[config.mk]
export PLATFORM = ihp-sg13g2
export DESIGN_NAME = fetch
export DESIGN_NICKNAME = d
export VERILOG_FILES = /design/src/rtl/fetch.sv
export SDC_FILE = /design/constraint.sdc
export NUM_CORES = 1
export LEC_CHECK = 0
export ABC_CLOCK_PERIOD_IN_PS = 1700
export BUFFER_PORTS_ARGS = -buffer_cell sg13g2_buf_4
export CORE_MARGIN = 25
export CORE_UTILIZATION = 40
export CTS_CLUSTER_DIAMETER = 50
export DETAILED_ROUTE_END_ITERATION = 16
export GPL_ROUTABILITY_DRIVEN = 0
export PLACE_DENSITY = 0.72
export SYNTH_ARGS = -nofsm -noshare
export SYNTH_HDL_FRONTEND = slang
export SYNTH_SLANG_ARGS = --single-unit
[constraint.sdc]
create_clock -name clk -period 1.7 [get_ports clk]
set_input_delay 0.34 -clock clk [delete_from_list [all_inputs] [get_ports clk]]
set_output_delay 0.34 -clock clk [all_outputs]
set_load 0.05 [all_outputs]
[src/rtl/fetch.sv]
// Instruction fetch: one outstanding imem request, one instruction register presented to decode.
// Latency: request, then response, then output register; 2 cycles per instruction with zero-latency memory.
// Backpressure: stall holds the output register and drops imem_rsp_ready; the memory holds its response.
module fetch #(
    parameter logic [31:0] RESET_PC  = 32'h0000_0000,
    parameter logic [31:0] NOP_INSTR = 32'h0000_0013,
    parameter int          EX_WIDTH  = 1
) (
    input  logic                clk,
    input  logic                reset,
    output logic                imem_req_valid,
    input  logic                imem_req_ready,
    output logic [31:0]         imem_addr,
    input  logic                imem_rsp_valid,
    output logic                imem_rsp_ready,
    input  logic [31:0]         imem_rsp_data,
    input  logic                imem_rsp_err,
    input  logic                redirect_valid,
    input  logic [31:0]         redirect_pc,
    input  logic                stall,
    input  logic                flush,
    output logic [31:0]         PC_out,
    output logic [31:0]         instr_out,
    output logic [EX_WIDTH:0]   excep_out,
    output logic                pipeline_out_valid
);
    localparam logic [EX_WIDTH:0] EX_NONE               = '0;
    localparam logic [EX_WIDTH:0] EX_INSTR_MISALIGNED   = (EX_WIDTH + 1)'(1);
    localparam logic [EX_WIDTH:0] EX_INSTR_ACCESS_FAULT = (EX_WIDTH + 1)'(2);

    typedef enum logic [1:0] {
        S_REQ  = 2'd0,
        S_WAIT = 2'd1,
        S_HALT = 2'd2
    } state_t;

    state_t      state;
    logic [31:0] pc;
    logic        kill;

    logic slot_free;
    logic req_fire;
    logic rsp_fire;
    logic pc_misaligned;

    // A misaligned pc can only come from a redirect; it is reported instead of fetched.
    assign pc_misaligned  = pc[1:0] != 2'b00;
    assign imem_req_valid = (state == S_REQ) && !reset && !pc_misaligned;
    assign imem_addr      = pc;
    assign slot_free      = !pipeline_out_valid || !stall;
    assign imem_rsp_ready = slot_free;
    assign req_fire       = imem_req_valid && imem_req_ready;
    assign rsp_fire       = imem_rsp_valid && imem_rsp_ready;

    always_ff @(posedge clk) begin
        if (reset) begin
            state              <= S_REQ;
            pc                 <= RESET_PC;
            kill               <= 1'b0;
            pipeline_out_valid <= 1'b0;
            PC_out             <= 32'h0;
            instr_out          <= NOP_INSTR;
            excep_out          <= EX_NONE;
        end else begin
            // Consumed or flushed output empties the slot; an emit below refills it.
            if (flush || slot_free)
                pipeline_out_valid <= 1'b0;

            case (state)
                S_REQ: begin
                    if (req_fire) begin
                        state <= S_WAIT;
                        kill  <= redirect_valid;
                    end else if (pc_misaligned && slot_free && !flush && !redirect_valid) begin
                        PC_out             <= pc;
                        instr_out          <= NOP_INSTR;
                        excep_out          <= EX_INSTR_MISALIGNED;
                        pipeline_out_valid <= 1'b1;
                        state              <= S_HALT;
                    end
                end
                S_WAIT: begin
                    if (rsp_fire) begin
                        state <= S_REQ;
                        kill  <= 1'b0;
                        // Flush without redirect drops the word and refetches the same pc.
                        if (!kill && !flush && !redirect_valid) begin
                            PC_out             <= pc;
                            pipeline_out_valid <= 1'b1;
                            if (imem_rsp_err) begin
                                instr_out <= NOP_INSTR;
                                excep_out <= EX_INSTR_ACCESS_FAULT;
                                state     <= S_HALT;
                            end else begin
                                instr_out <= imem_rsp_data;
                                excep_out <= EX_NONE;
                                pc        <= pc + 32'd4;
                            end
                        end
                    end else if (redirect_valid) begin
                        kill <= 1'b1;
                    end
                end
                S_HALT: begin
                    if (redirect_valid)
                        state <= S_REQ;
                end
                default: state <= S_REQ;
            endcase

            if (redirect_valid)
                pc <= redirect_pc;
        end
    end
endmodule

==> impl_metrics.yaml, run 1 <==
outcome:
  outcome: "finished, violations left"
  violations: "max-fanout violations"
layout:
  finish.utilization_pct: 59.2
  syn2layout_area_growth_pct: 44.2
  layout-drive-gt1-share_pct: 25.2
  diodes: 0
  final_nets: 975
  final_cell_count_no_fill: 911
  num-fill-cells: 1251
timing:
  fmax_mhz: 662
  setup_viol_count_final: 0
  tns_ns: 0
  layout_min_cycle_time_ns: 1.51
  rsz0062_at_grt: "no"
  fin_crit_sh_pct: 88.9
  drv_fanout: 1
  slew_headroom_pct: 87.7
  finalHoldViolations: 0
  finalMaxSlewViolations: 0
  skew_ns: 0.00864
  tightest_slew_ns: 0.308
global_routing:
  grt_pass1_wl_um: 38300
  gr-total-overflow: 0
  grt_max_degree: 17
  antenna_found_initial: 0
  grt_pass1_vias: 5219
  grtUsageTotal_pct: 8.09
routing:
  num_vias: 5002
  drtPass1Iterations: 5
  wl_metal3_um: 9930
  dr_wl_metal4_um: 507
  vias_per_cell: 5.49
  route.detailed.drc: 0
  wl_um: 24900
  drtIter0Drc: 229
  ant_nets: 0
  wirelength_metal2_um: 14500
  avgRoutedWirePerCell_um: 27.3
logic_synthesis:
  synthCells: 577
  synth_top_area_cell: "dfrbpq_1"
  synth_xor_area_share_pct: 2.58
  yosysWarnings: 1
  synth_comb_area_leader: "simple AND/OR/NAND/NOR gates"
  synth_top_flop_cell: "dfrbpq_1"
  ys_seq_elements: 102
  synth_compound_area_share_pct: 13.2
  synth_area_sq_um: 9560
  syn_area_per_cell_sq_um: 16.6
  ys_seq_area_share_pct: 52.3
  ys_types: 32
  synthMuxAreaShare_pct: 0.190
  synth_area_leaders: "dfrbpq_1 (52%), nand2_1 (9.0%), a21oi_1 (8.8%), nand3_1 (3.9%), nor4_2 (3.6%)"
  synth_simple_gate_area_share_pct: 25.5
  netlist.area_leader.share_pct: 52.3
power_and_ir_drop:
  internal-power_mw: 4.97
  power_frac_seq_pct: 55.5
  ir_worst_vdd_uv: 6530
  p_switching_mw: 1.11
  p_leak_nw: 686
  switching_share_pct: 18.3
  p_comb_share_pct: 9.1
  power_frac_clock_pct: 35.4
  p_per_area_nw_per_um2: 441
flow_run:
  cap_violations: 0
clocking:
  clk_latency_ns: 0.30
  ctsLongestPathBuffers: 2
  path_clk_slew_ns: 0.03
  htree_levels: 4
  cts_resized: 0
  postCtsHoldBufs: 0
  clock-sinks: 102
  cts-root-buf: "buf_8"
  cts_buffers: 17
  tritoncts: "done"
  cts_setup_buffers: 0
worst_setup_path:
  reg2reg_from: "imem_addr[10]"
  r2r_cells: 6
  startpoint_type: "register"
  worstSetupPathType: "reg -> reg"
  cp.arrival_ns: 1.69
  end_kind: "register"
  critPathLaunch: "imem_addr[10]"
  rrSetupSlack_ns: 0.19
  crit_fanout: 8
  cp.required_ns: 1.88
floorplan:
  taps: 0
  die_area_sq_um: 41900
  rows: 40
  ios: 173
  die_x_um: 205
  core_sq_um: 23300
  initial_core_util_pct: 41.0
  die_y_um: 205
place:
  port_buffers: 172
  place_hpwl_um: 20900
  dp_cells: 884
hold_path:
  whs_path_depth: 3
  min_path_type: "in -> reg"
  hold_start: "imem_rsp_data[9]"
synth_stat cells, types with 11 or more instances:
cell / count
o21ai_1: 26
nand3_1: 41
dfrbpq_1: 102
nand2_1: 119
buf_2: 15
a21oi_1: 93
nor2_1: 20
inv_1: 19
and4_1: 11
buf_1: 24
xnor2_1: 16
nor4_2: 16
worst max-delay path, stage by stage, from the launching register on:
cell and delay (ns):
dfrbpq_1 0.26, nand4_1 0.25, or4_1 0.38, buf_1 0.15
nor3_1 0.16, xnor2_1 0.12, a21oi_1 0.07
state kept, by name (all words and copies together) (netlist names):
signal,count
PC_out,32
kill,1
excep_out,2
instr_out,32
pipeline_out_valid,1
imem_addr,32
state,2
power by group through the flow:
stage               sequential [mW]  clock, mW  combinational [mW]
global placement               3.40          0               0.543
CTS                            3.38       2.19               0.556
floorplan                      3.49          0               0.204
global route                   3.39       2.29               0.605
detailed placement             3.41          0               0.554
finish                         3.38       2.15               0.555
cell usage in the layout (no fill, tap or decap), drive strengths merged, types with 5 or more instances in the layout:
cell | synthesis | layout
buf | 49 | 272
nand2 | 119 | 119
and4 | 11 | 11
dfrbpq | 102 | 102
tiehi | 1 | 102
a21oi | 99 | 99
o21ai | 26 | 26
a221oi | 5 | 5
nor4 | 19 | 19
nand4 | 9 | 9
nand3 | 41 | 41
nor3 | 15 | 15
xnor2 | 16 | 16
inv | 19 | 29
or2 | 7 | 7
nor2 | 20 | 20
routing by layer:
layer | GRT usage [%] | share of wire (%) | up-vias
Metal2 | 22.2 | 58 | 2276
Metal5 | 0 | 0 | -
Metal1 | - | - | 2636
Metal3 | 11.4 | 40 | 90
Metal4 | 0 | 2.0 | 0
layout make-up:
| type | instances | area (sq um) | area share (%) |
|---|---|---|---|
| multi-input combinational | 406 | 3960 | 28.7 |
| sequential | 102 | 5000 | 36.2 |
| timing repair buffer | 255 | 3180 | 23.1 |
| tie | 102 | 740 | 5.37 |
| clock inverter | 10 | 54.4 | 0.395 |
| inverter | 19 | 103 | 0.750 |
| clock buffer | 17 | 749 | 5.43 |
per-stage QoR:
stage                     total power, mW  hold slack [ns]  area [sq um]  setup slack (ns)
final                                6.09            0.220         13800             0.189
after floorplan                      3.69            0.305         10300            0.0145
after global routing                 6.28            0.191         13800            0.0910
after global placement               3.95            0.287         13000             0.167
after detailed placement             3.96            0.291         13000            0.0776
after CTS                            6.13            0.199         13800             0.204
kinds of logic after synthesis:
logic type,after synthesis
other cells,1
xor+xnor,17
simple gates,256
buf+inv,68
compound gates,132
flops,102
mux,1
worst paths after layout:
check | to
max | imem_addr[14]
min | instr_out[9]
max reg2reg | imem_addr[14]
min reg2reg | instr_out[31]
No activity file was read; power rests on OpenSTA's default activity.
==> run 2: changes to the inputs <==
Settings changed: ABC_AREA set to 1, PLACE_DENSITY 0.72 to 0.73.
==> run 2 against run 1 <==
Against the previous run:
- the flow finishes with violations (max-fanout violations, negative setup slack)
- maximum frequency is 30% lower
- hold slack worse by 0.012 ns
- combinational power is 60% higher
- critical path type unchanged
- critical endpoint is now imem_addr[31]
==> impl_metrics.yaml, run 2 <==
timing:
  fin_ws_ns: -0.469
  finalMaxSlewViolations: 0
  layout_min_cycle_time_ns: 2.17
  slew_headroom_pct: 85.1
  setup_viol_count_final: 11
  skew_ns: 0.00431
  tightest_slew_ns: 0.375
  finalHoldViolations: 0
  fin_crit_sh_pct: 128
  rsz0062_at_grt: "yes"
  tns_ns: -3.09
  drv_fanout: 1
  fmax_mhz: 461
logic_synthesis:
  synth_area_leaders: "dfrbpq_1 (57%), a21oi_1 (9.8%), o21ai_1 (8.2%), nor2_1 (4.6%), nand2_1 (4.0%)"
  synth_top_area_cell: "dfrbpq_1"
  netlist.area_leader.share_pct: 57.1
  ys_seq_area_share_pct: 57.1
  yosysWarnings: 1
  synth_top_flop_cell: "dfrbpq_1"
  synth_area_sq_um: 8760
  syn_area_per_cell_sq_um: 15.9
  ys_seq_elements: 102
  synthCells: 550
  ys_types: 23
  yosys-top-cells-count: "dfrbpq_1 (102), a21oi_1 (95), o21ai_1 (79), nor2_1 (55), inv_1 (53)"
  yosysMostFrequentCell: "dfrbpq_1"
floorplan:
  die_y_um: 198
  core_sq_um: 21200
  die_area_sq_um: 39200
  ios: 173
  die_x_um: 198
  taps: 0
  initial_core_util_pct: 41.4
  rows: 38
global_routing:
  antenna_found_initial: 0
  grt_max_degree: 17
  grtUsageTotal_pct: 8.09
  grt_pass1_wl_um: 35700
  grt_pass1_vias: 5192
  gr-total-overflow: 0
worst_setup_path:
  worst_r2r_endpoint: "imem_addr[31]"
  end_kind: "register"
  worstSetupPathType: "reg -> reg"
  cp.arrival_ns: 2.34
  startpoint_type: "register"
  cp.required_ns: 1.87
  reg2reg_from: "imem_addr[4]"
  r2r_cells: 17
  crit_fanout: 3
  rrSetupSlack_ns: -0.47
power_and_ir_drop:
  p_comb_share_pct: 13.5
  p_per_area_nw_per_um2: 488
  power_frac_seq_pct: 53.6
  internal-power_mw: 5.21
  p_leak_nw: 588
  ir_worst_vdd_uv: 6360
  switching_share_pct: 20.6
  p_switching_mw: 1.35
  power_frac_clock_pct: 32.8
outcome:
  violations: "max-fanout violations, negative setup slack"
  outcome: "finished, violations left"
routing:
  drtIter0Drc: 264
  ant_nets: 0
  num_vias: 4905
  avgRoutedWirePerCell_um: 25.4
  wl_um: 23400
  route.detailed.drc: 0
  drtPass1Iterations: 5
  vias_per_cell: 5.33
hold_path:
  hold_start: "reset"
  hold_end: "state[1]"
  min_path_type: "in -> reg"
  whs_path_depth: 2
clocking:
  path_clk_slew_ns: 0.03
  ctsLongestPathBuffers: 2
  htree_levels: 4
  postCtsHoldBufs: 0
  clk_latency_ns: 0.30
  cts_buffers: 17
  tritoncts: "done"
  clock-sinks: 102
  cts-root-buf: "buf_8"
layout:
  syn2layout_area_growth_pct: 53.7
  layout_commonest_cell: "buf_4"
  multi_input_area_sq_um: 3230
  most-common-layout-cells: "buf_4 (172), tiehi (102), buf_1 (99)"
  layout-drive-gt1-share_pct: 25.7
  diodes: 0
  num-fill-cells: 1068
  final_nets: 985
  regArea_sq_um: 5000
place:
  place_hpwl_um: 19300
  dp_worst_setup_slack_ns: -0.460
  port_buffers: 172
flow_run:
  cap_violations: 0
run 2: cell count changes in the layout (fill, tap and decap cells not counted), moves of 9 or more:
cell	change
a22oi_1	+17
and4_1	-11
buf_1	+27
inv_1	+26
inv_2	+9
nand2_1	-81
nand2_2	+12
nand3_1	-15
nor2_1	+31
nor4_2	-16
o21ai_1	+53
xnor2_1	-16
run 2: through the flow:
stage | cells | utilization (%) | hold slack (ns) | power (mW) | area [sq um]
after CTS | 920 | 63.3 | 0.193 | 6.60 | 13400
final | 921 | 63.6 | 0.209 | 6.56 | 13500
after floorplan | 651 | - | 0.302 | 4.02 | 9500
after global placement | 880 | 58.9 | 0.305 | 4.42 | 12500
after detailed placement | 880 | 58.9 | 0.312 | 4.43 | 12500
after global routing | 921 | 63.6 | 0.195 | 6.78 | 13500
run 2: cell families after synthesis:
kind of cell | synth area share [%]
AOI/OAI and AO/OA | 22.0
and+or+nand+nor | 14.2
DFF | 57.1
buffers and inverters | 6.63
other | 0.0829
run 2: per-layer routing:
layer / global-route usage, % / up-vias / wire length [um]
Metal1: - / 2601 / -
Metal2: 19.5 / 2188 / 11700
Metal3: 13.5 / 114 / 11200
Metal4: 0 / 2 / 526
Metal5: 0 / - / 0
run 2: cell type report:
cell class	instances	share of cell area (%)
Sequential cell	102	37.2
Timing Repair Buffer	281	25.0
Multi-Input combinational cell	354	24.0
Clock buffer	17	5.57
Tie cell	102	5.50
Inverter	55	2.39
Clock inverter	10	0.404
run 2: worst max path at each step:
stage / startpoint / end / slack (ns) / cells past startpoint
global placement: imem_addr[3] / imem_addr[31] / -0.38 / 18
CTS: imem_addr[4] / imem_addr[31] / -0.45 / 17
finish: imem_addr[4] / imem_addr[31] / -0.47 / 17
global route: imem_addr[4] / imem_addr[31] / -0.69 / 17
detailed placement: imem_addr[4] / imem_addr[28] / -0.46 / 17
floorplan: imem_addr[3] / imem_addr[31] / -0.69 / 17
run 2: power by group through the flow:
stage          combinational, mW  sequential (mW)  clock (mW)
4_1_cts                    0.890             3.52        2.19
3_3_place_gp               0.875             3.54           0
2_1_floorplan              0.243             3.78           0
6_report                   0.889             3.52        2.15
5_1_grt                    0.961             3.53        2.29
3_5_place_dp               0.884             3.55           0
run 2: repair_timing:
action	in CTS	in global routing
setup endpoints to repair	10	14
gates resized for setup	13	18
setup buffers	14	9
pin swaps	3	6
run 2: critical path, stage by stage, from the launching register on:
cell and delay, ns:
dfrbpq_2 0.20, inv_4 0.03, nor3_2 0.11, nand4_1 0.10, buf_2 0.11, nor3_2 0.09
nand4_1 0.16, nor3_2 0.12, nand4_1 0.15, nor3_2 0.12, nand3_1 0.14, nor3_2 0.10
nand3_1 0.13, nor3_2 0.17, nand3_1 0.11, nand3_1 0.07, nand2_1 0.07, a21oi_2 0.06
==> run 3: changes to the inputs <==
Settings changed: ABC_CLOCK_PERIOD_IN_PS 1700 to 1900, GPL_ROUTABILITY_DRIVEN 0 to 1, PLACE_DENSITY 0.73 to 0.75.
Clock period 1.7 ns to 1.9 ns, I/O delays scaled along.
==> run 3 against run 2 <==
Against the previous run:
- the flow still finishes with violations (max-fanout violations, negative setup slack)
- critical path depth grew 1
- via count is essentially flat
- largest cell class unchanged
- final area shrank 0.51%
- wire length grew 3.0%
- clock power shrank 9.3%
- clock skew shrank 0.00096 ns
- die area is the same
==> impl_metrics.yaml, run 3 (same netlist as run 2, synthesis figures left out) <==
timing:
  fmax_mhz: 462
  fin_crit_sh_pct: 114
  fin_ws_ns: -0.263
  tightest_slew_ns: 0.343
  setup_viol_count_final: 8
  rsz0062_at_grt: "yes"
  finalHoldViolations: 0
  finalMaxSlewViolations: 0
  layout_min_cycle_time_ns: 2.16
  tns_ns: -1.39
  skew_ns: 0.00336
  slew_headroom_pct: 86.3
  drv_fanout: 1
worst_setup_path:
  path_common_cell: "nor3_2"
  worstSetupPathType: "reg -> reg"
  cp.required_ns: 2.07
  rrSetupSlack_ns: -0.26
  slowest_stage: "dfrbpq_2"
  end_kind: "register"
  slowest_delay_ns: 0.19
  crit_fanout: 3
  startpoint_type: "register"
  r2r_cells: 18
  cp.arrival_ns: 2.33
  crit_chain: "nand2_2 > nor3_2 > nand4_1 > buf_2 > nor3_2 > nand4_1 > nor3_2 > nand4_1 > nor3_2 > nand3_1 > nor3_2 > nand3_1 > nor3_2 > nand2_2 > nand2_2 > nand3_1 > nand2_1 > a21oi_2"
floorplan:
  die_area_sq_um: 39200
  rows: 38
  die_y_um: 198
  initial_core_util_pct: 41.4
  ios: 173
  core_sq_um: 21200
  die_x_um: 198
  taps: 0
routing:
  avgRoutedWirePerCell_um: 26.3
  route.detailed.drc: 0
  num_vias: 4906
  drtPass1Iterations: 4
  wl_um: 24100
  drtIter0Drc: 229
  vias_per_cell: 5.34
  ant_nets: 0
global_routing:
  gr-total-overflow: 0
  grt_max_degree: 17
  antenna_found_initial: 0
  grtUsageTotal_pct: 8.39
  grt_pass1_vias: 5214
  grt_pass1_wl_um: 37100
layout:
  most-common-layout-cells: "buf_4 (172), tiehi (102), dfrbpq_1 (98)"
  layout-drive-gt1-share_pct: 24.8
  syn2layout_area_growth_pct: 52.9
  final_cell_count_no_fill: 919
  diodes: 0
  num-fill-cells: 1073
  final_nets: 978
  layout_commonest_cell: "buf_4"
power_and_ir_drop:
  power_frac_clock_pct: 33.1
  p_per_area_nw_per_um2: 440
  switching_share_pct: 20.5
  ir_worst_vdd_uv: 31800
  p_total_mw: 5.90
  p_leak_nw: 586
  internal-power_mw: 4.69
  p_switching_mw: 1.21
  p_comb_share_pct: 13.5
  power_frac_seq_pct: 53.4
hold_path:
  min_path_type: "in -> reg"
  whs_path_depth: 2
clocking:
  tritoncts: "done"
  cts_buffers: 17
  postCtsHoldBufs: 0
  path_clk_slew_ns: 0.03
  clock-sinks: 102
  ctsLongestPathBuffers: 2
  clk_latency_ns: 0.30
  cts-root-buf: "buf_8"
  htree_levels: 4
place:
  port_buffers: 172
  gp_congestion: 0.604
  dp_cells: 866
  dp_worst_setup_slack_ns: -0.262
  place_hpwl_um: 19600
flow_run:
  cap_violations: 0
outcome:
  outcome: "finished, violations left"
  violations: "max-fanout violations, negative setup slack"
==> run 3: power by group through the flow <==
| stage | sequential (mW) | combinational, mW | clock (mW) |
|---|---|---|---|
| after detailed placement | 3.18 | 0.789 | 0 |
| final | 3.15 | 0.795 | 1.95 |
| after global routing | 3.16 | 0.855 | 2.08 |
| after global placement | 3.17 | 0.777 | 0 |
| after CTS | 3.15 | 0.794 | 1.99 |
| after floorplan | 3.38 | 0.218 | 0 |
==> run 3: worst max-delay path, delay by kind of cell (launching register included) <==
family / cells / cell delay (ns)
DFF: 1 / 0.19
buffers and inverters: 1 / 0.12
and+or+nand+nor: 16 / 1.68
AOI/OAI and AO/OA: 1 / 0.05
==> run 3: final timing paths <==
path | startpoint | to
worst max-delay path | imem_addr[3] | imem_addr[31]
worst min-delay path | reset | state[1]
worst max register to register | imem_addr[3] | imem_addr[31]
worst min register to register | excep_out[0] | excep_out[0]
==> run 3: metal layers <==
| metal | wire (um) | track usage, % | vias to the layer above |
|---|---|---|---|
| Metal2 | 12200 | 19.9 | 2226 |
| Metal3 | 11500 | 14.2 | 94 |
| Metal1 | - | - | 2586 |
| Metal5 | 0 | 0 | - |
| Metal4 | 400 | 0 | 0 |
==> run 3: repair_timing <==
item | in CTS | in global routing
setup buffers | 26 | 4
resized for setup | 1 | 16
pin swaps | 1 | 3
endpoints found under the setup margin | 8 | 15
==> run 3: cell type report <==
cell class	instances	area [sq um]	share of cell area, %
clock buffer	22	786	5.87
inverter	55	307	2.29
tie	102	740	5.53
sequential	102	5000	37.4
timing repair buffer	274	3290	24.5
multi-input combinational	354	3220	24.0
clock inverter	10	54.4	0.406
==> run 3: metrics by stage <==
step / hold WS [ns] / area, sq um / utilization, %
6_report: 0.257 / 13400 / 63.3
5_1_grt: 0.235 / 13400 / 63.3
4_1_cts: 0.242 / 13400 / 63.2
3_5_place_dp: 0.306 / 12300 / 58.3
3_3_place_gp: 0.300 / 12300 / 58.3
2_1_floorplan: 0.302 / 9500 / -
